==> config.mk <==
export PLATFORM = asap7
export DESIGN_NAME = multi_phase_traffic_controller
export DESIGN_NICKNAME = d
export VERILOG_FILES = /design/src/rtl/multi_phase_traffic_controller.sv
export SDC_FILE = /design/constraint.sdc
export NUM_CORES = 1
export LEC_CHECK = 0
export BUFFER_PORTS_ARGS = -buffer_cell BUFx3_ASAP7_75t_R
export CELL_PAD_IN_SITES_DETAIL_PLACEMENT = 1
export CELL_PAD_IN_SITES_GLOBAL_PLACEMENT = 2
export CORE_ASPECT_RATIO = 1.4
export CORE_MARGIN = 3
export CORE_UTILIZATION = 40
export CORNER = BC
export CTS_BUF_LIST = BUFx16f_ASAP7_75t_R
export CTS_CLUSTER_DIAMETER = 20
export DETAILED_ROUTE_END_ITERATION = 8
export PLACE_DENSITY = 0.82
export SETUP_SLACK_MARGIN = 30.0
export SYNTH_ARGS = -nofsm -noshare
export SYNTH_HDL_FRONTEND = slang
export SYNTH_SLANG_ARGS = --single-unit
==> constraint.sdc <==
# times in ps, capacitances in fF
create_clock -name clk -period 840 [get_ports clk]
set_clock_uncertainty 10 [all_clocks]
set_input_delay 168 -clock clk [delete_from_list [all_inputs] [get_ports clk]]
set_output_delay 168 -clock clk [all_outputs]
set_load 1 [all_outputs]
==> src/rtl/multi_phase_traffic_controller.sv <==
// -----------------------------------------------------------------------------
// multi_phase_traffic_controller
//
// Round-robin traffic light controller for NUM_DIRS approaches. Each approach
// is served by a green phase followed by yellow and an all-red clearance.
// With SKIP_EMPTY set, directions without demand are skipped and a green with
// no local traffic ends early (gap-out) once its minimum length has elapsed.
// With no competing traffic the green rests. Emergency requests preempt the
// current green. The controller always passes through yellow and all-red
// before serving an emergency on another approach. Emergency green is held for
// as long as the request on that approach persists.
//
// Ports
//   clk          system clock, rising edge
//   rst_n        asynchronous active-low reset
//   demand       per-direction vehicle presence (synchronous level)
//   emg_req      per-direction emergency request (synchronous level)
//   red          per-direction red lamp
//   yellow       per-direction yellow lamp
//   green        per-direction green lamp
//   active_dir   direction currently served
//   emg_active   high while an emergency green is shown
//   state_debug  state encoding: 0 green, 1 yellow, 2 all-red, 3 emergency green
// -----------------------------------------------------------------------------
module multi_phase_traffic_controller #(
   parameter int NUM_DIRS        = 4,
   parameter int COUNTER_WIDTH   = 32,
   parameter int GREEN_TICKS     = 50000000,
   parameter int MIN_GREEN_TICKS = 10000000,
   parameter int YELLOW_TICKS    = 5000000,
   parameter int ALLRED_TICKS    = 1000000,
   parameter int EMG_GREEN_TICKS = 80000000,
   parameter int SKIP_EMPTY      = 1,
   localparam int DIR_W          = (NUM_DIRS > 1) ? $clog2(NUM_DIRS) : 1
) (
   input  logic                clk,
   input  logic                rst_n,
   input  logic [NUM_DIRS-1:0] demand,
   input  logic [NUM_DIRS-1:0] emg_req,
   output logic [NUM_DIRS-1:0] red,
   output logic [NUM_DIRS-1:0] yellow,
   output logic [NUM_DIRS-1:0] green,
   output logic [DIR_W-1:0]    active_dir,
   output logic                emg_active,
   output logic [1:0]          state_debug
);

   typedef enum logic [1:0] {
      S_GREEN     = 2'd0,
      S_YELLOW    = 2'd1,
      S_ALLRED    = 2'd2,
      S_EMG_GREEN = 2'd3
   } state_t;

   // Terminal timer values: a phase of length X ends when the timer reads X-1.
   localparam logic [COUNTER_WIDTH-1:0] GREEN_LAST  = COUNTER_WIDTH'(GREEN_TICKS - 1);
   localparam logic [COUNTER_WIDTH-1:0] MIN_LAST    = COUNTER_WIDTH'(MIN_GREEN_TICKS - 1);
   localparam logic [COUNTER_WIDTH-1:0] YELLOW_LAST = COUNTER_WIDTH'(YELLOW_TICKS - 1);
   localparam logic [COUNTER_WIDTH-1:0] ALLRED_LAST = COUNTER_WIDTH'(ALLRED_TICKS - 1);
   localparam logic [COUNTER_WIDTH-1:0] EMG_LAST    = COUNTER_WIDTH'(EMG_GREEN_TICKS - 1);
   localparam bit                       SKIP        = (SKIP_EMPTY != 0);

   state_t                   state;
   logic [COUNTER_WIDTH-1:0] timer;
   logic [DIR_W-1:0]         cur_dir;
   logic [DIR_W-1:0]         tgt_dir;
   logic                     tgt_emg;
   // Set only during the clearance that follows reset, so that the first
   // normal green always goes to direction 0.
   logic                     boot;

   logic [NUM_DIRS-1:0]      cur_onehot;
   logic                     other_demand;
   logic [DIR_W-1:0]         pick_dir;
   logic                     pick_emg;

   assign cur_onehot   = NUM_DIRS'(1) << cur_dir;
   assign other_demand = |(demand & ~cur_onehot);

   // Next direction to serve. The loops run from the far end toward the
   // preferred end so that the last hit (lowest emergency index, or nearest
   // demanding direction after cur_dir) is the one that sticks.
   always_comb begin
      pick_dir = DIR_W'((int'(cur_dir) + 1) % NUM_DIRS);
      pick_emg = 1'b0;
      if (|emg_req) begin
         pick_emg = 1'b1;
         for (int d = NUM_DIRS - 1; d >= 0; d--) begin
            if (emg_req[d]) pick_dir = DIR_W'(d);
         end
      end else if (SKIP) begin
         for (int k = NUM_DIRS; k >= 1; k--) begin
            if (demand[DIR_W'((int'(cur_dir) + k) % NUM_DIRS)])
               pick_dir = DIR_W'((int'(cur_dir) + k) % NUM_DIRS);
         end
      end
   end

   always_ff @(posedge clk or negedge rst_n) begin
      if (!rst_n) begin
         state   <= S_ALLRED;
         timer   <= '0;
         cur_dir <= '0;
         tgt_dir <= '0;
         tgt_emg <= 1'b0;
         boot    <= 1'b1;
      end else begin
         case (state)
            S_GREEN: begin
               if (emg_req[cur_dir]) begin
                  // Emergency on the approach already green: no lamp change.
                  state <= S_EMG_GREEN;
                  timer <= '0;
               end else if (|emg_req) begin
                  // Preemption ignores the minimum green.
                  state <= S_YELLOW;
                  timer <= '0;
               end else if (SKIP && timer >= MIN_LAST && !demand[cur_dir] && other_demand) begin
                  state <= S_YELLOW;
                  timer <= '0;
               end else if (timer == GREEN_LAST) begin
                  // Rest in green (timer saturated) while nobody else waits.
                  if (!(SKIP && !other_demand)) begin
                     state <= S_YELLOW;
                     timer <= '0;
                  end
               end else begin
                  timer <= timer + COUNTER_WIDTH'(1);
               end
            end

            S_YELLOW: begin
               tgt_dir <= pick_dir;
               tgt_emg <= pick_emg;
               if (timer == YELLOW_LAST) begin
                  state <= S_ALLRED;
                  timer <= '0;
               end else begin
                  timer <= timer + COUNTER_WIDTH'(1);
               end
            end

            S_ALLRED: begin
               if (boot && !pick_emg) begin
                  tgt_dir <= '0;
                  tgt_emg <= 1'b0;
               end else begin
                  tgt_dir <= pick_dir;
                  tgt_emg <= pick_emg;
               end
               if (timer == ALLRED_LAST) begin
                  cur_dir <= tgt_dir;
                  state   <= tgt_emg ? S_EMG_GREEN : S_GREEN;
                  timer   <= '0;
                  boot    <= 1'b0;
               end else begin
                  timer <= timer + COUNTER_WIDTH'(1);
               end
            end

            S_EMG_GREEN: begin
               if (timer >= EMG_LAST && !emg_req[cur_dir]) begin
                  state <= S_YELLOW;
                  timer <= '0;
               end else if (timer < EMG_LAST) begin
                  timer <= timer + COUNTER_WIDTH'(1);
               end
            end

            default: begin
               state <= S_ALLRED;
               timer <= '0;
            end
         endcase
      end
   end

   // Lamps decode straight from the registered state so an asynchronous reset
   // shows all-red without waiting for a clock edge.
   assign green       = (state == S_GREEN || state == S_EMG_GREEN) ? cur_onehot : '0;
   assign yellow      = (state == S_YELLOW) ? cur_onehot : '0;
   assign red         = ~(green | yellow);
   assign active_dir  = cur_dir;
   assign emg_active  = (state == S_EMG_GREEN);
   assign state_debug = state;

endmodule

==> asap7_excerpts/config.mk <==
# From asap7/config.mk (excerpt)
# The design's config.mk overrides what is set with ?=.
export DONT_USE_CELLS          = *x1p*_ASAP7* *xp*_ASAP7*
export DONT_USE_CELLS          += SDF* ICG*
export IO_PLACER_H             ?= M4
export IO_PLACER_V             ?= M5
export MIN_ROUTING_LAYER       ?= M2
export MIN_CLK_ROUTING_LAYER   ?= M4
export MAX_ROUTING_LAYER       ?= M7
==> asap7_excerpts/tech.lef <==
# From asap7/lef/asap7_tech_1x_201209.lef (excerpt)
LAYER M1
  TYPE ROUTING ;
  DIRECTION VERTICAL ;
  PITCH 0.036 ;
  WIDTH 0.018 ;
END M1
LAYER M2
  TYPE ROUTING ;
  DIRECTION HORIZONTAL ;
  WIDTH 0.018 ;
  PITCH 0.045 0.036 ;
END M2
LAYER M3
  TYPE ROUTING ;
  DIRECTION VERTICAL ;
  PITCH 0.036 ;
  WIDTH 0.018 ;
END M3
LAYER M4
  TYPE ROUTING ;
  DIRECTION HORIZONTAL ;
  PITCH 0.048 ;
  WIDTH 0.024 ;
END M4
LAYER M5
  TYPE ROUTING ;
  DIRECTION VERTICAL ;
  PITCH 0.048 ;
  WIDTH 0.024 ;
END M5
LAYER M6
  TYPE ROUTING ;
  DIRECTION HORIZONTAL ;
  PITCH 0.064 ;
  WIDTH 0.032 ;
END M6
LAYER M7
  TYPE ROUTING ;
  DIRECTION VERTICAL ;
  PITCH 0.064 ;
  WIDTH 0.032 ;
  TYPE ROUTING ;
  DIRECTION VERTICAL ;
END M7
# From asap7/lef/asap7sc7p5t_28_R_1x_220121a.lef (excerpt)
SITE asap7sc7p5t
  CLASS CORE ;
  SIZE 0.054 BY 0.270 ;
END asap7sc7p5t
==> asap7_excerpts/setRC.tcl <==
# From asap7/setRC.tcl (excerpt)
# Resistance in kohm and capacitance in fF, per um of wire. Final timing uses extracted values instead.
set_layer_rc -layer M2 -resistance 4.62311E-02 -capacitance 1.84542E-01
set_layer_rc -layer M3 -resistance 3.63251E-02 -capacitance 1.53955E-01
set_layer_rc -layer M4 -resistance 2.03083E-02 -capacitance 1.89434E-01
set_layer_rc -layer M5 -resistance 1.93005E-02 -capacitance 1.71593E-01
set_layer_rc -layer M6 -resistance 1.18619E-02 -capacitance 1.76146E-01
set_layer_rc -layer M7 -resistance 1.25311E-02 -capacitance 1.47030E-01
set_wire_rc -signal -resistance 3.23151E-02 -capacitance 1.73323E-01
set_wire_rc -clock -resistance 5.13971E-02 -capacitance 1.44549E-01
==> asap7_excerpts/cells.lib <==
/* Excerpt of the cell library that the flow read, with its values unchanged. It holds, for a
   selection of cell families, the type with the most instances after synthesis of the first run.
   Some cells of the worst setup path after layout of the first run are included. Delay tables are
   given for some arcs of that path. Units and nominal conditions, the same in each file, are given
   once. Everything else is left out. */
/* asap7/lib/NLDM/asap7sc7p5t_INVBUF_RVT_FF_nldm_220122.lib.gz */
library (asap7sc7p5t_INVBUF_RVT_FF_nldm_211120) {
  delay_model : table_lookup;
  capacitive_load_unit (1,ff);
  leakage_power_unit : "1pW";
  time_unit : "1ps";
  voltage_unit : "1V";
  nom_temperature : 0;
  nom_voltage : 0.77;
  operating_conditions (PVT_0P77V_0C) {
    process : 1;
    temperature : 0;
    voltage : 0.77;
  }
  lu_table_template (delay_template_7x7_x1) {
    variable_1 : input_net_transition;
    variable_2 : total_output_net_capacitance;
  }
  cell (BUFx3_ASAP7_75t_R) {
    area : 0.08748;
    pin (Y) {
      direction : output;
      function : "A";
      timing () {
        related_pin : "A";
        timing_sense : positive_unate;
        timing_type : combinational;
        cell_fall (delay_template_7x7_x1) {
          index_1 ("5, 10, 20, 40, 80, 160, 320");
          index_2 ("1.44, 2.88, 5.76, 11.52, 23.04, 46.08, 92.16");
          values ( \
            "12.1753, 13.7857, 16.5021, 21.2998, 30.376, 48.2728, 83.9723", \
            "13.7892, 15.4008, 18.1104, 22.91, 31.9999, 49.9048, 85.5989", \
            "16.8735, 18.4813, 21.196, 26.0084, 35.091, 52.977, 88.6855", \
            "21.4569, 23.1935, 26.0286, 30.9357, 40.0614, 57.9568, 93.6266", \
            "27.9178, 29.7985, 32.795, 37.8172, 47.0131, 64.9496, 100.498", \
            "36.7644, 38.8452, 42.1467, 47.4446, 56.6964, 74.5096, 110.114", \
            "49.6091, 51.953, 55.6697, 61.3955, 71.0156, 88.8578, 124.479" \
          );
        }
      }
    }
    pin (A) {
      direction : input;
      capacitance : 0.693513;
    }
  }
  cell (INVx1_ASAP7_75t_R) {
    area : 0.04374;
    leakage_power () {
      value : 32.6162;
    }
    pin (Y) {
      direction : output;
      function : "!A";
      timing () {
        related_pin : "A";
        timing_sense : negative_unate;
        timing_type : combinational;
        cell_rise (delay_template_7x7_x1) {
          index_1 ("5, 10, 20, 40, 80, 160, 320");
          index_2 ("0.72, 1.44, 2.88, 5.76, 11.52, 23.04, 46.08");
          values ( \
            "5.14806, 7.10554, 10.9386, 18.4988, 33.611, 63.8098, 124.057", \
            "6.61307, 8.77241, 12.5882, 20.1878, 35.2695, 65.3812, 125.717", \
            "8.68634, 11.5546, 16.0743, 23.6779, 38.7117, 68.7532, 129.057", \
            "11.5826, 15.3862, 21.4407, 30.6086, 45.8807, 76.0423, 136.01", \
            "15.5679, 20.7902, 28.861, 41.2033, 59.6935, 89.9615, 149.886", \
            "21.3729, 28.3053, 39.0587, 55.8996, 80.5968, 117.616, 178.899", \
            "30.1036, 39.2435, 53.6985, 75.924, 109.691, 159.007, 233.942" \
          );
        }
      }
    }
    pin (A) {
      direction : input;
      capacitance : 0.683716;
    }
  }
}
/* asap7/lib/NLDM/asap7sc7p5t_OA_RVT_FF_nldm_211120.lib.gz */
library (asap7sc7p5t_OA_RVT_FF_nldm_211120) {
  lu_table_template (delay_template_7x7_x1) {
    variable_1 : input_net_transition;
    variable_2 : total_output_net_capacitance;
  }
  cell (OA211x2_ASAP7_75t_R) {
    area : 0.11664;
    pin (Y) {
      direction : output;
      function : "(A1 * B * C) + (A2 * B * C)";
      timing () {
        related_pin : "A2";
        timing_sense : positive_unate;
        timing_type : combinational;
        cell_fall (delay_template_7x7_x1) {
          index_1 ("5, 10, 20, 40, 80, 160, 320");
          index_2 ("1.44, 2.88, 5.76, 11.52, 23.04, 46.08, 92.16");
          values ( \
            "22.2619, 25.0591, 29.6048, 37.3094, 51.3001, 78.3218, 131.979", \
            "23.5575, 26.3436, 30.8953, 38.6125, 52.609, 79.6357, 133.335", \
            "26.6167, 29.4031, 33.9049, 41.622, 55.6125, 82.6471, 136.315", \
            "32.2548, 35.0184, 39.5436, 47.3294, 61.2242, 88.2751, 141.917", \
            "40.6716, 43.6046, 48.3554, 56.2732, 70.4795, 97.5142, 151.143", \
            "52.8442, 56.0481, 61.1071, 69.2472, 83.2346, 110.642, 164.012", \
            "70.808, 74.3536, 79.8881, 88.4913, 102.952, 129.892, 183.625" \
          );
        }
      }
    }
    pin (A1) {
      direction : input;
      capacitance : 0.541166;
    }
    pin (A2) {
      direction : input;
      capacitance : 0.570419;
    }
    pin (B) {
      direction : input;
      capacitance : 0.437017;
    }
    pin (C) {
      direction : input;
      capacitance : 0.447261;
    }
  }
}
/* asap7/lib/NLDM/asap7sc7p5t_SIMPLE_RVT_FF_nldm_211120.lib.gz */
library (asap7sc7p5t_SIMPLE_RVT_FF_nldm_250407) {
  cell (NOR2x1_ASAP7_75t_R) {
    area : 0.08748;
    cell_leakage_power : 45.8729;
    leakage_power () {
      value : 45.8729;
    }
    pin (Y) {
      direction : output;
      function : "(!A * !B)";
    }
    pin (A) {
      direction : input;
      capacitance : 1.08944;
    }
    pin (B) {
      direction : input;
      capacitance : 1.10419;
    }
  }
}
/* asap7/lib/NLDM/asap7sc7p5t_SEQ_RVT_FF_nldm_220123.lib */
library (asap7sc7p5t_SEQ_RVT_FF_nldm_220123) {
  cell (DFFASRHQNx1_ASAP7_75t_R) {
    area : 0.37908;
    leakage_power () {
      value : 190.671;
    }
    pin (QN) {
      direction : output;
      function : "IQN";
    }
    pin (CLK) {
      direction : input;
      capacitance : 0.503152;
    }
    pin (D) {
      direction : input;
      capacitance : 0.623429;
    }
    pin (RESETN) {
      direction : input;
      capacitance : 0.802909;
    }
    pin (SETN) {
      direction : input;
      capacitance : 1.16446;
    }
    ff (IQN,IQNN) {
      clear : "!SETN";
      clocked_on : "CLK";
      next_state : "!D";
      preset : "!RESETN";
    }
  }
}
# == Use of the excerpt's cells after synthesis of the first run ==
# synth_cell_usage
lib_cell,count,area_um2
INVx1,45,1.968
DFFASRHQNx1,40,15.163
NOR2x1,27,2.362
OA211x2,8,0.933
BUFx3,1,0.087
types not in the excerpt (29),248,24.976
all cells,369,45.490

# == Cell delays on the worst setup path of the routed design of the first run ==
# Loads are pin plus wire capacitance. Wire resistance can move a delay away from a plain table lookup.
# layout_path_start
path_kind,input-to-reg
port_arrival_ps,168.0
# layout_path_arcs
lib_cell,pins,edges,input_wire_delay_ps,input_slew_ps,output_load_fF,cell_delay_ps,t_out_ps
BUFx3,A to Y,fall to fall,0.1,0.2,5.66,14.6,182.6
INVx1,A to Y,fall to rise,0.5,13.3,4.50,17.8,201.0
NAND3x1,B to Y,rise to fall,0.4,30.2,0.93,9.9,211.3
OA211x2,B to Y,fall to fall,0.1,23.0,0.93,30.3,241.7
OR3x1,A to Y,fall to fall,0.1,10.4,0.69,19.2,261.0
OA211x2,A2 to Y,fall to fall,0.1,8.3,2.25,24.6,285.7
OR3x1,A to Y,fall to fall,0.1,13.3,20.67,67.1,353.0
NAND2x1,B to Y,fall to rise,2.9,113.3,15.14,79.8,435.6
OAI22x1,A1 to Y,rise to fall,0.8,113.3,0.91,20.5,456.9
# layout_path_end
arrival_ps,457.0
required_ps,852.7
path_slack_ps,395.7

==> results of run 1 <==
## cell usage after synthesis
cell and n:
INVx1 45, DFFASRHQNx1 40, NOR2x1 27, BUFx2 25
AO21x1 24, OR3x1 23, OA21x2 21, AND2x2 20
NAND2x1 20, OR4x1 16, AND3x1 14, AO22x1 11
AO32x1 11, OAI22x1 11, AND4x1 10, OA211x2 8
OAI21x1 8, AOI21x1 6, OR2x2 5, OR5x1 5
AND5x1 3, BUFx6f 2, NAND3x1 2, NOR3x1 2
AO221x1 1, AO221x2 1, AOI211x1 1, BUFx3 1
NOR2x2 1, OA222x2 1, OA22x2 1, OR3x2 1
TIEHIx1 1, XNOR2x2 1
## flip-flops by register name, summed over array words and instances (netlist names)
signal	flops
tgt_emg	1
tgt_dir	2
boot	1
active_dir	2
state_debug	2
timer	32
## power groups by stage
stage	sequential (uW)	clock (uW)	combinational (uW)
floorplan	50.3	0	5.96
global placement	50.3	0	9.44
detailed placement	50.3	0	9.48
CTS	49.4	88.2	9.52
global route	49.3	90.9	10.2
finish	49.4	87.6	9.60
## per-layer routing
layer / GRT usage, % / part of all wire [%]
M2: 10.45 / 39
M3: 10.83 / 54
M4: 1.310 / 6.1
M5: 0.8074 / 0.96
M6: 0 / 0
M7: 0 / 0
## cells by family (layout without fill, tap and decap cells)
logic type,count (synthesis),after routing,synth area share [%]
and+or+nand+nor,149,149,30.80
xor gates and xnor gates,1,1,0.3526
AOI/OAI and AO/OA,105,105,26.25
other,1,40,0.09615
DFF,40,40,33.33
buffers and inverters,73,79,9.167
## worst max-delay path by stage
stage | to | cells after the start
after CTS | timer[21]$_DFFE_PN0P_ | 9
after detailed placement | timer[21]$_DFFE_PN0P_ | 9
after floorplan | timer[14]$_DFFE_PN0P_ | 10
after global routing | timer[24]$_DFFE_PN0P_ | 9
final | timer[24]$_DFFE_PN0P_ | 9
after global placement | timer[5]$_DFFE_PN0P_ | 9
## per-stage QoR
stage / util, % / setup WS, ps / power, uW / hold WS, ps / instance area (um^2)
2_1_floorplan: - / 451.8 / 56.23 / 28.66 / 47.20
3_3_place_gp: 45.81 / 373.5 / 59.75 / 30.06 / 49.89
3_5_place_dp: 45.81 / 368.2 / 59.79 / 30.17 / 49.89
4_1_cts: 47.48 / 399.8 / 147.2 / 30.76 / 51.72
5_1_grt: 47.48 / 385.4 / 150.4 / 32.48 / 51.72
6_report: 47.48 / 395.7 / 146.6 / 30.59 / 51.72
## cell type report
cell class	instances	area, um^2	share of cell area [%]
Inverter	45	1.968	3.806
Clock inverter	3	0.2187	0.4229
Sequential cell	40	15.16	29.32
Multi-Input combinational cell	255	26.11	50.49
Clock buffer	5	1.604	3.101
Tie cell	40	1.750	3.383
Timing Repair Buffer	26	2.274	4.398
Tap cell	90	2.624	5.075
==> key figures, run 1 <==
Setup path
  • CP peak stage delay: 80 ps
  • Cell family with most CP delay: simple AND/OR/NAND/NOR gates
  • Buf+Inv Stages, Crit Path: 2
  • RR Startpoint: timer[22]$_DFFE_PN0P_
  • CP max-delay cell: NAND2x1
  • Critical path class: input pin to flip-flop
  • Worst r2r dst: timer[24]$_DFFE_PN0P_
  • Slack of the worst reg-to-reg path: 424 ps
  • Crit. End Element: flip-flop
  • CP Launch Point: demand[2]
  • Critical Path, Cell by Cell: BUFx3 > INVx1 > NAND3x1 > OA211x2 > OR3x1 > OA211x2 > OR3x1 > NAND2x1 > OAI22x1
  • CP Data Required Time: 853 ps
  • Worst EP arrival: 457 ps
  • CP Max Fanout: 23
  • FF-to-FF path depth: 8
  • Critical path launch point type: input pin

Place
  • GP Congestion: 0.5387
  • DP Cell Count: 496
  • HPWL Detailed: 865.9 um
  • IO buf count: 26

Yosys
  • Synth area leaders: DFFASRHQNx1, NOR2x1, OA21x2
  • Cell variety after synth: 34
  • Yosys warns: 1
  • Synthesized area per cell: 0.1233 um^2
  • Seq/Total Area, Yosys: 33.33%
  • Post-synthesis cell count: 369
  • Synth top area share: 33.33%
  • Flops & latches, synth: 40
  • Post-synthesis instance area: 45.49 um^2
  • Cell taking the most area after synthesis: DFFASRHQNx1

Floorplanning
  • Die area: 279.5 um^2
  • Initial Util: 41.77%
  • DIE HEIGHT: 18.62 um
  • Ports: 27
  • Std cell rows: 45
  • Core ar.: 108.9 um^2
  • DIE WIDTH: 15.01 um

Worst hold path
  • Hold EP: boot$_DFFE_PN1P_
  • Hold path start: boot$_DFFE_PN1P_
  • Hold Path Class: flip-flop to flip-flop
  • Hold Path Cell Cnt: 1

Final layout
  • N_diodes: 0
  • Final nets: 423
  • Commonest non-fill, non-tap cell in the layout: INVx1
  • Most frequent cells in the layout: INVx1, DFFASRHQNx1, TIEHIx1
  • Fraction of layout cells with a size suffix above 1: 22.71%
  • Filler cells: 752
  • Area growth syn-to-layout: 13.68%
  • Fin cells: 504

Pwr
  • Peak supply drop: 1247 uV
  • Switching power: 38.24 uW
  • Clock power frac: 59.7%
  • Combinational power share: 6.5%
  • Leak pwr: 0.03089 uW
  • Power Density: 2834 nW/um^2
  • Int Power: 108.3 uW
  • Sequential share of power: 33.7%
  • Net Sw Frac: 26.09%

Drt
  • Routed Antenna Nets: 0
  • Drt pass-1 iters: 4
  • DRC Markers: 0
  • Vias post-DR: 3615
  • DR WL/cell: 2.276 um
  • WL final: 1.147 mm
  • M4 wire len: 70 um
  • DRT iter0 DRCs: 83
  • Wl on M2: 446 um
  • Vias per cell: 7.173
  • Wire length on M3: 619 um

Clocking
  • Post-CTS Repair Setup Buffers: 0
  • Root Driver: BUFx16f
  • CTS tree: done
  • Clk sinks: 40
  • Clk buf depth: 2
  • CTS Hold Bufs: 0
  • Skew-Pair Late Insertion Delay: 33 ps
  • Post-CTS sizing: 0
  • Worst-path clk slew: 8 ps
  • H-Tree Level Count: 2
  • Inserted Clock Buffers: 5

STA
  • Min cycle time layout: 444.3 ps
  • Slew @ Worst Pin: 133.0 ps
  • Max Freq: 2.251 GHz
  • Max Slew Vio Count: 0
  • RSZ-0062 raised after global routing: false
  • Slew margin rel.: 58.45%
  • Final Hold Vio Count: 0
  • Setup TNS: 0 ps
  • Tcrit/Tclk final: 52.90%
  • Final setup fails: 0

Global routing
  • Vias in the first global route: 3360
  • Pin count of the biggest net entering global routing: 41
  • GR Overflow Total: 0
  • First-pass GRT wire length: 1.797 mm
  • GRT Resource Usage Total: 4.891%

Job
  • MaxCap Viol Count: 0

Outcome
  • Run status: completed
(Power assumes the default switching activity.)
==> inputs of run 2 (changes only) <==
==> constraint.sdc (replaced) <==
# times in ps, capacitances in fF
create_clock -name clk -period 440 [get_ports clk]
set_clock_uncertainty 10 [all_clocks]
set_input_delay 88 -clock clk [delete_from_list [all_inputs] [get_ports clk]]
set_output_delay 88 -clock clk [all_outputs]
set_load 1 [all_outputs]
==> run 2 against run 1 <==
Combinational power rose by 92%. Clock power is 86% higher. Register-to-register slack got worse by 360 ps. Final cell count rose by 0.60%. Total power is 88% higher. Routed wire length down 0.52%. Sequential share of layout area down 0.12 points. Die area is the same. Largest cell class unchanged.
==> key figures, run 2 (same netlist as run 1, synthesis figures left out) <==
Final layout
  • Register Area: 15.16 um^2 (unchanged)
  • Final nets: 426 (was 423)
  • N_diodes: 0 (unchanged)
  • Filler cells: 784 (was 752)
  • Most frequent cells in the layout: INVx1, DFFASRHQNx1, TIEHIx1 (unchanged)
  • Commonest non-fill, non-tap cell in the layout: INVx1 (unchanged)
  • Biggest register: timer (unchanged)
  • Fraction of layout cells with a size suffix above 1: 23.26% (was 22.71%)
  • Area growth syn-to-layout: 14.17% (was 13.68%)
  • Max FFs per register: 32 (unchanged)
  • Multi-input gate area: 26.11 um^2 (unchanged)

Floorplanning
  • Core ar.: 108.9 um^2 (unchanged)
  • DIE HEIGHT: 18.62 um (unchanged)
  • Std cell rows: 45 (unchanged)
  • DIE WIDTH: 15.01 um (unchanged)
  • Die area: 279.5 um^2 (unchanged)
  • Initial Util: 41.77% (unchanged)
  • Ports: 27 (unchanged)

Clocking
  • Clk sinks: 40 (unchanged)
  • Worst-path clk slew: 9 ps (was 8 ps)
  • CTS tree: done (unchanged)
  • Clk buf depth: 2 (unchanged)
  • CTS Hold Bufs: 0 (unchanged)
  • Post-CTS sizing: 0 (unchanged)
  • H-Tree Level Count: 2 (unchanged)
  • Root Driver: BUFx16f (unchanged)
  • Skew-Pair Late Insertion Delay: 33 ps (about the same)
  • Post-CTS Repair Setup Buffers: 0 (unchanged)
  • Inserted Clock Buffers: 5 (unchanged)

STA
  • Min cycle time layout: 372.4 ps
  • Setup TNS: 0 ps (unchanged)
  • Final setup fails: 0 (unchanged)
  • Slew margin rel.: 60.02% (was 58.45%)
  • Slew @ Worst Pin: 128.0 ps (was 133.0 ps)
  • RSZ-0062 raised after global routing: false (unchanged)
  • Final Hold Vio Count: 0 (unchanged)
  • Tcrit/Tclk final: 84.63%
  • Max Slew Vio Count: 0 (unchanged)
  • Max Freq: 2.686 GHz

Pwr
  • Combinational power share: 6.7% (was 6.5%)
  • Peak supply drop: 2854 uV (was 1247 uV)
  • Int Power: 205.7 uW (was 108.3 uW)
  • Clock power frac: 59.1% (was 59.7%)
  • Leak pwr: 0.03120 uW (was 0.03089 uW)
  • Net Sw Frac: 25.44% (was 26.09%)
  • Total Power: 276.0 uW (was 146.6 uW)
  • Sequential share of power: 34.2% (was 33.7%)
  • Switching power: 70.22 uW (was 38.24 uW)
  • Power Density: 5314 nW/um^2 (was 2834 nW/um^2)

Place
  • GP Congestion: 0.5417 (was 0.5387)
  • HPWL Detailed: 867.7 um (was 865.9 um)
  • IO buf count: 26 (unchanged)

Setup path
  • Worst EP arrival: 380 ps (was 457 ps)
  • Critical path class: flip-flop to flip-flop (was input pin to flip-flop)
  • CP Launch Point: timer[0]$_DFFE_PN0P_ (was demand[2])
  • RR Startpoint: timer[0]$_DFFE_PN0P_ (was timer[22]$_DFFE_PN0P_)
  • Critical path launch point type: flip-flop (was input pin)
  • Crit. End Element: flip-flop (unchanged)
  • CP Data Required Time: 447 ps (was 853 ps)
  • CP Max Fanout: 9 (was 23)

Global routing
  • Pin count of the biggest net entering global routing: 41 (unchanged)
  • GR Overflow Total: 0 (unchanged)
  • GRT Resource Usage Total: 4.865% (was 4.891%)
  • Vias in the first global route: 3345 (was 3360)
  • First-pass GRT wire length: 1.784 mm (was 1.797 mm)

Drt
  • DR WL/cell: 2.250 um (was 2.276 um)
  • Routed Antenna Nets: 0 (unchanged)
  • DRC Markers: 0 (unchanged)
  • Vias post-DR: 3578 (was 3615)
  • DRT iter0 DRCs: 78 (was 83)
  • Vias per cell: 7.057 (was 7.173)
  • Drt pass-1 iters: 4 (unchanged)
  • WL final: 1.141 mm (was 1.147 mm)

Worst hold path
  • Hold path start: boot$_DFFE_PN1P_ (unchanged)
  • Hold Path Class: flip-flop to flip-flop (unchanged)

Job
  • MaxCap Viol Count: 0 (unchanged)

Outcome
  • Run status: completed (unchanged)
[run 2: per-stage QoR]
stage	hold slack [ps]	setup WS, ps	cell area, um^2	utilization (%)	instances
floorplan	28.66	100.9	47.20	-	408
global placement	31.56	75.60	50.16	46.05	499
detailed placement	32.12	71.62	50.16	46.05	499
CTS	32.75	69.03	51.93	47.68	507
global route	34.00	59.25	51.93	47.68	507
finish	32.10	67.64	51.93	47.68	507
[run 2: per-layer routing]
layer,track usage [%],vias up,wire length [um]
M7,0,-,0
M6,0,0,0
M5,1.034,0,17
M4,1.045,16,64
M3,10.89,141,612
M2,10.31,2051,448
M1,-,1370,-
[run 2: layout make-up]
| cell class | instances | area share, % |
|---|---|---|
| clock inverters | 3 | 0.3369 |
| repair buffers | 29 | 4.885 |
| well taps | 90 | 5.053 |
| tie cells | 40 | 3.369 |
| multi-input cells | 255 | 50.28 |
| flip-flops and latches | 40 | 29.20 |
| inverters | 45 | 3.790 |
| clock buffers | 5 | 3.088 |
[run 2: worst paths after layout]
path	to	slack [ps]	cells past startpoint
max	timer[31]$_DFFE_PN0P_	68	8
min	boot$_DFFE_PN1P_	32	1
max reg2reg	timer[31]$_DFFE_PN0P_	68	8
min reg2reg	boot$_DFFE_PN1P_	32	1
max in group asynchronous	boot$_DFFE_PN1P_	299	1
min in group asynchronous	tgt_emg$_DFFE_PN0P_	49	1
[run 2: critical path, cell delays in order, from the launching register on]
cell and delay, ps:
DFFASRHQNx1 52, OR4x1 51, OR4x1 51, OR5x1 56
OR5x1 50, OR3x2 34, NOR2x2 11, AND3x1 18
AO221x2 20
[run 2: power groups by stage]
stage | combinational [uW] | clock (uW) | sequential [uW]
3_5_place_dp | 18.2 | 0 | 96.0
5_1_grt | 19.5 | 170 | 94.3
3_3_place_gp | 18.0 | 0 | 96.0
6_report | 18.4 | 163 | 94.4
4_1_cts | 18.3 | 166 | 94.4
2_1_floorplan | 11.4 | 0 | 96.0
==> inputs of run 3 (changes only) <==
--- a/config.mk
+++ b/config.mk
@@ -10,12 +10,12 @@
 export CELL_PAD_IN_SITES_GLOBAL_PLACEMENT = 2
 export CORE_ASPECT_RATIO = 1.4
 export CORE_MARGIN = 3
-export CORE_UTILIZATION = 40
+export CORE_UTILIZATION = 36
 export CORNER = BC
 export CTS_BUF_LIST = BUFx16f_ASAP7_75t_R
 export CTS_CLUSTER_DIAMETER = 20
 export DETAILED_ROUTE_END_ITERATION = 8
-export PLACE_DENSITY = 0.82
+export PLACE_DENSITY = 0.78
 export SETUP_SLACK_MARGIN = 30.0
 export SYNTH_ARGS = -nofsm -noshare
 export SYNTH_HDL_FRONTEND = slang
==> constraint.sdc (replaced) <==
# times in ps, capacitances in fF
create_clock -name clk -period 330 [get_ports clk]
set_clock_uncertainty 10 [all_clocks]
set_input_delay 66 -clock clk [delete_from_list [all_inputs] [get_ports clk]]
set_output_delay 66 -clock clk [all_outputs]
set_load 1 [all_outputs]
==> run 3 against run 2 <==
Global-route usage hardly changed. Maximum frequency is 24% higher. Register-to-register slack lost 38 ps. Critical path depth stayed put. Flip-flop and latch count unchanged. Critical path type unchanged. Final area rose by 12%. Core utilization down 0.39 points. Critical endpoint unchanged. Clock power rose by 31%. Total power increased by 32%. Sequential share of layout area decreased by 3.0 points.
==> key figures, run 3 (same netlist as run 1, synthesis figures left out) <==
Clocking
  • Root Driver: BUFx16f (unchanged)
  • H-Tree Level Count: 2 (unchanged)
  • CTS Hold Bufs: 0 (unchanged)
  • Worst-path clk slew: 9 ps (about the same)
  • Inserted Clock Buffers: 5 (unchanged)
  • Clk buf depth: 2 (unchanged)
  • Skew-Pair Late Insertion Delay: 32 ps (was 33 ps)
  • Clk sinks: 40 (unchanged)
  • CTS tree: done (unchanged)

Setup path
  • Cell family with most CP delay: simple AND/OR/NAND/NOR gates (unchanged)
  • Buf+Inv Stages, Crit Path: 0 (unchanged)
  • Worst EP arrival: 309 ps (was 380 ps)
  • CP max-delay cell: DFFASRHQNx1 (was OR5x1)
  • Worst setup path endpoint: timer[31]$_DFFE_PN0P_ (unchanged)
  • CP Max Fanout: 7 (was 9)
  • Crit. path cell count: 8 (unchanged)
  • CP peak stage delay: 59 ps (was 56 ps)
  • RR Startpoint: timer[15]$_DFFE_PN0P_ (was timer[0]$_DFFE_PN0P_)
  • Slack of the worst reg-to-reg path: 29 ps (was 68 ps)
  • CP Data Required Time: 338 ps (was 447 ps)
  • Crit path top cell by count: OR5x1
  • Critical Path, Cell by Cell: OR2x2 > OR3x1 > OR5x1 > OR5x1 > OR3x2 > NOR2x2 > AND3x1 > AO221x2 (was OR4x1 > OR4x1 > OR5x1 > OR5x1 > OR3x2 > NOR2x2 > AND3x1 > AO221x2)
  • Crit. End Element: flip-flop (unchanged)
  • CP Launch Point: timer[15]$_DFFE_PN0P_ (was timer[0]$_DFFE_PN0P_)
  • Critical path class: flip-flop to flip-flop (unchanged)
  • Worst r2r dst: timer[31]$_DFFE_PN0P_ (unchanged)
  • Critical path launch point type: flip-flop (unchanged)
  • FF-to-FF path depth: 8 (unchanged)

Worst hold path
  • Hold Path Class: input pin to async pin (was flip-flop to flip-flop)

Pwr
  • Power Density: 6271 nW/um^2 (was 5314 nW/um^2)
  • Leak pwr: 0.04082 uW (was 0.03120 uW)
  • Peak supply drop: 3926 uV (was 2854 uV)

STA
  • Tcrit/Tclk final: 91.09% (was 84.63%)
  • Final setup fails: 0 (unchanged)
  • Hold_ws: 25.81 ps (was 32.10 ps)
  • RSZ-0062 raised after global routing: true (was false)
  • Final worst setup slack: 29.39 ps (was 67.64 ps)
  • Slew margin rel.: 56.87% (was 60.02%)
  • Final Hold Vio Count: 0 (unchanged)
  • Max Slew Vio Count: 0 (unchanged)
  • Min cycle time layout: 300.6 ps (was 372.4 ps)
  • Slew @ Worst Pin: 138.0 ps (was 128.0 ps)
  • Max Freq: 3.327 GHz (was 2.686 GHz)

Floorplanning
  • DIE HEIGHT: 19.30 um (was 18.62 um)
  • DIE WIDTH: 15.50 um (was 15.01 um)
  • Initial Util: 37.14% (was 41.77%)
  • Core ar.: 122.5 um^2 (was 108.9 um^2)
  • Std cell rows: 48 (was 45)
  • Ports: 27 (unchanged)
  • Die area: 299.2 um^2 (was 279.5 um^2)

Final layout
  • Max FFs per register: 32 (unchanged)
  • Most frequent cells in the layout: BUFx3, INVx1, DFFASRHQNx1, TIEHIx1, NOR2x1 (was INVx1, DFFASRHQNx1, TIEHIx1)
  • Final core utilization: 47.30% (was 47.68%)
  • Post-route cell area: 57.93 um^2 (was 51.93 um^2)
  • Commonest non-fill, non-tap cell in the layout: BUFx3 (was INVx1)
  • Fin cells: 571 (was 507)
  • Fraction of layout cells with a size suffix above 1: 33.47% (was 23.26%)
  • N_diodes: 0 (unchanged)
  • Final nets: 485 (was 426)
  • Area growth syn-to-layout: 27.34% (was 14.17%)
  • Biggest register: timer (unchanged)

Drt
  • DR WL/cell: 2.235 um (was 2.250 um)
  • WL final: 1.276 mm (was 1.141 mm)
  • Routed Antenna Nets: 0 (unchanged)
  • Drt pass-1 iters: 4 (unchanged)
  • DRC Markers: 0 (unchanged)
  • Vias per cell: 6.820 (was 7.057)
  • DRT iter0 DRCs: 64 (was 78)
  • Vias post-DR: 3894 (was 3578)

Global routing
  • M2 usage: 9.886% (was 10.31%)
  • Vias in the first global route: 3578 (was 3345)
  • GR Overflow Total: 0 (unchanged)
  • GRT busiest layer: M3 (unchanged)
  • M4 Resource Use GR: 0.9063% (was 1.045%)
  • GRT M3 Usage: 11.26% (was 10.89%)
  • GRT Resource Usage Total: 4.850% (was 4.865%)
  • Pin count of the biggest net entering global routing: 41 (unchanged)
  • First-pass GRT wire length: 1.907 mm (was 1.784 mm)

Place
  • IO buf count: 26 (unchanged)
  • DP Worst Slack: 20.12 ps (was 71.62 ps)
  • Placed cell areas: 52.98 um^2 (was 50.16 um^2)
  • GP Congestion: 0.5556 (was 0.5417)
  • DP Cell Count: 534 (was 499)
  • HPWL Detailed: 937.6 um (was 867.7 um)

Job
  • MaxCap Viol Count: 0 (unchanged)

Outcome
  • Run status: completed (unchanged)
## run 3: cell type report
type / count / area (um^2)
multi-input cells: 257 / 26.78
clock buffers: 5 / 1.604
flip-flops and latches: 40 / 15.16
inverters: 45 / 1.968
fillers: 851 / 64.55
repair buffers: 86 / 7.757
well taps: 96 / 2.799
clock inverters: 2 / 0.1021
tie cells: 40 / 1.750
## run 3: repair_timing
| action | CTS | global route |
|---|---|---|
| pin swaps | 4 | 19 |
| resized for setup | 5 | 10 |
| setup buffers | 6 | 21 |
| endpoints found under the setup margin | 27 | 26 |
| cloned | 0 | 3 |
| endpoints found under the hold margin | 0 | 0 |
## run 3: worst min-delay path by stage
stage,start,end,slack [ps],cells past startpoint
2_1_floorplan,boot$_DFFE_PN1P_,boot$_DFFE_PN1P_,29,1
5_1_grt,rst_n,tgt_emg$_DFFE_PN0P_,26,1
3_5_place_dp,timer[30]$_DFFE_PN0P_,timer[30]$_DFFE_PN0P_,32,1
3_3_place_gp,boot$_DFFE_PN1P_,boot$_DFFE_PN1P_,33,1
4_1_cts,rst_n,tgt_emg$_DFFE_PN0P_,32,1
6_report,rst_n,tgt_emg$_DFFE_PN0P_,26,1
## run 3: worst register-to-register path: stages, from the launching register on
cell	delay (ps)
DFFASRHQNx1	59
OR2x2	27
OR3x1	29
OR5x1	40
OR5x1	39
OR3x2	32
NOR2x2	12
AND3x1	19
AO221x2	20
## run 3: per-layer routing
| metal | up-vias | wire, um |
|---|---|---|
| M4 | 12 | 70 |
| M1 | 1488 | - |
| M7 | - | 0 |
| M6 | 0 | 0 |
| M2 | 2233 | 476 |
| M3 | 161 | 715 |
| M5 | 0 | 14 |
## run 3: metrics by stage
step                setup TNS, ps  power (uW)
finish                          0       363.3
global route                    0       372.1
CTS                             0       365.4
detailed placement              0       152.4
global placement                0       152.2
floorplan                  -8.625       143.1
## run 3: power breakdown
part / total (uW) / internal (uW) / switching, uW
sequential: 126 / 125 / 0.506
combinational: 24.5 / 8.37 / 16.1
clock: 213 / 139 / 73.6
total: 363 / 273 / 90.2
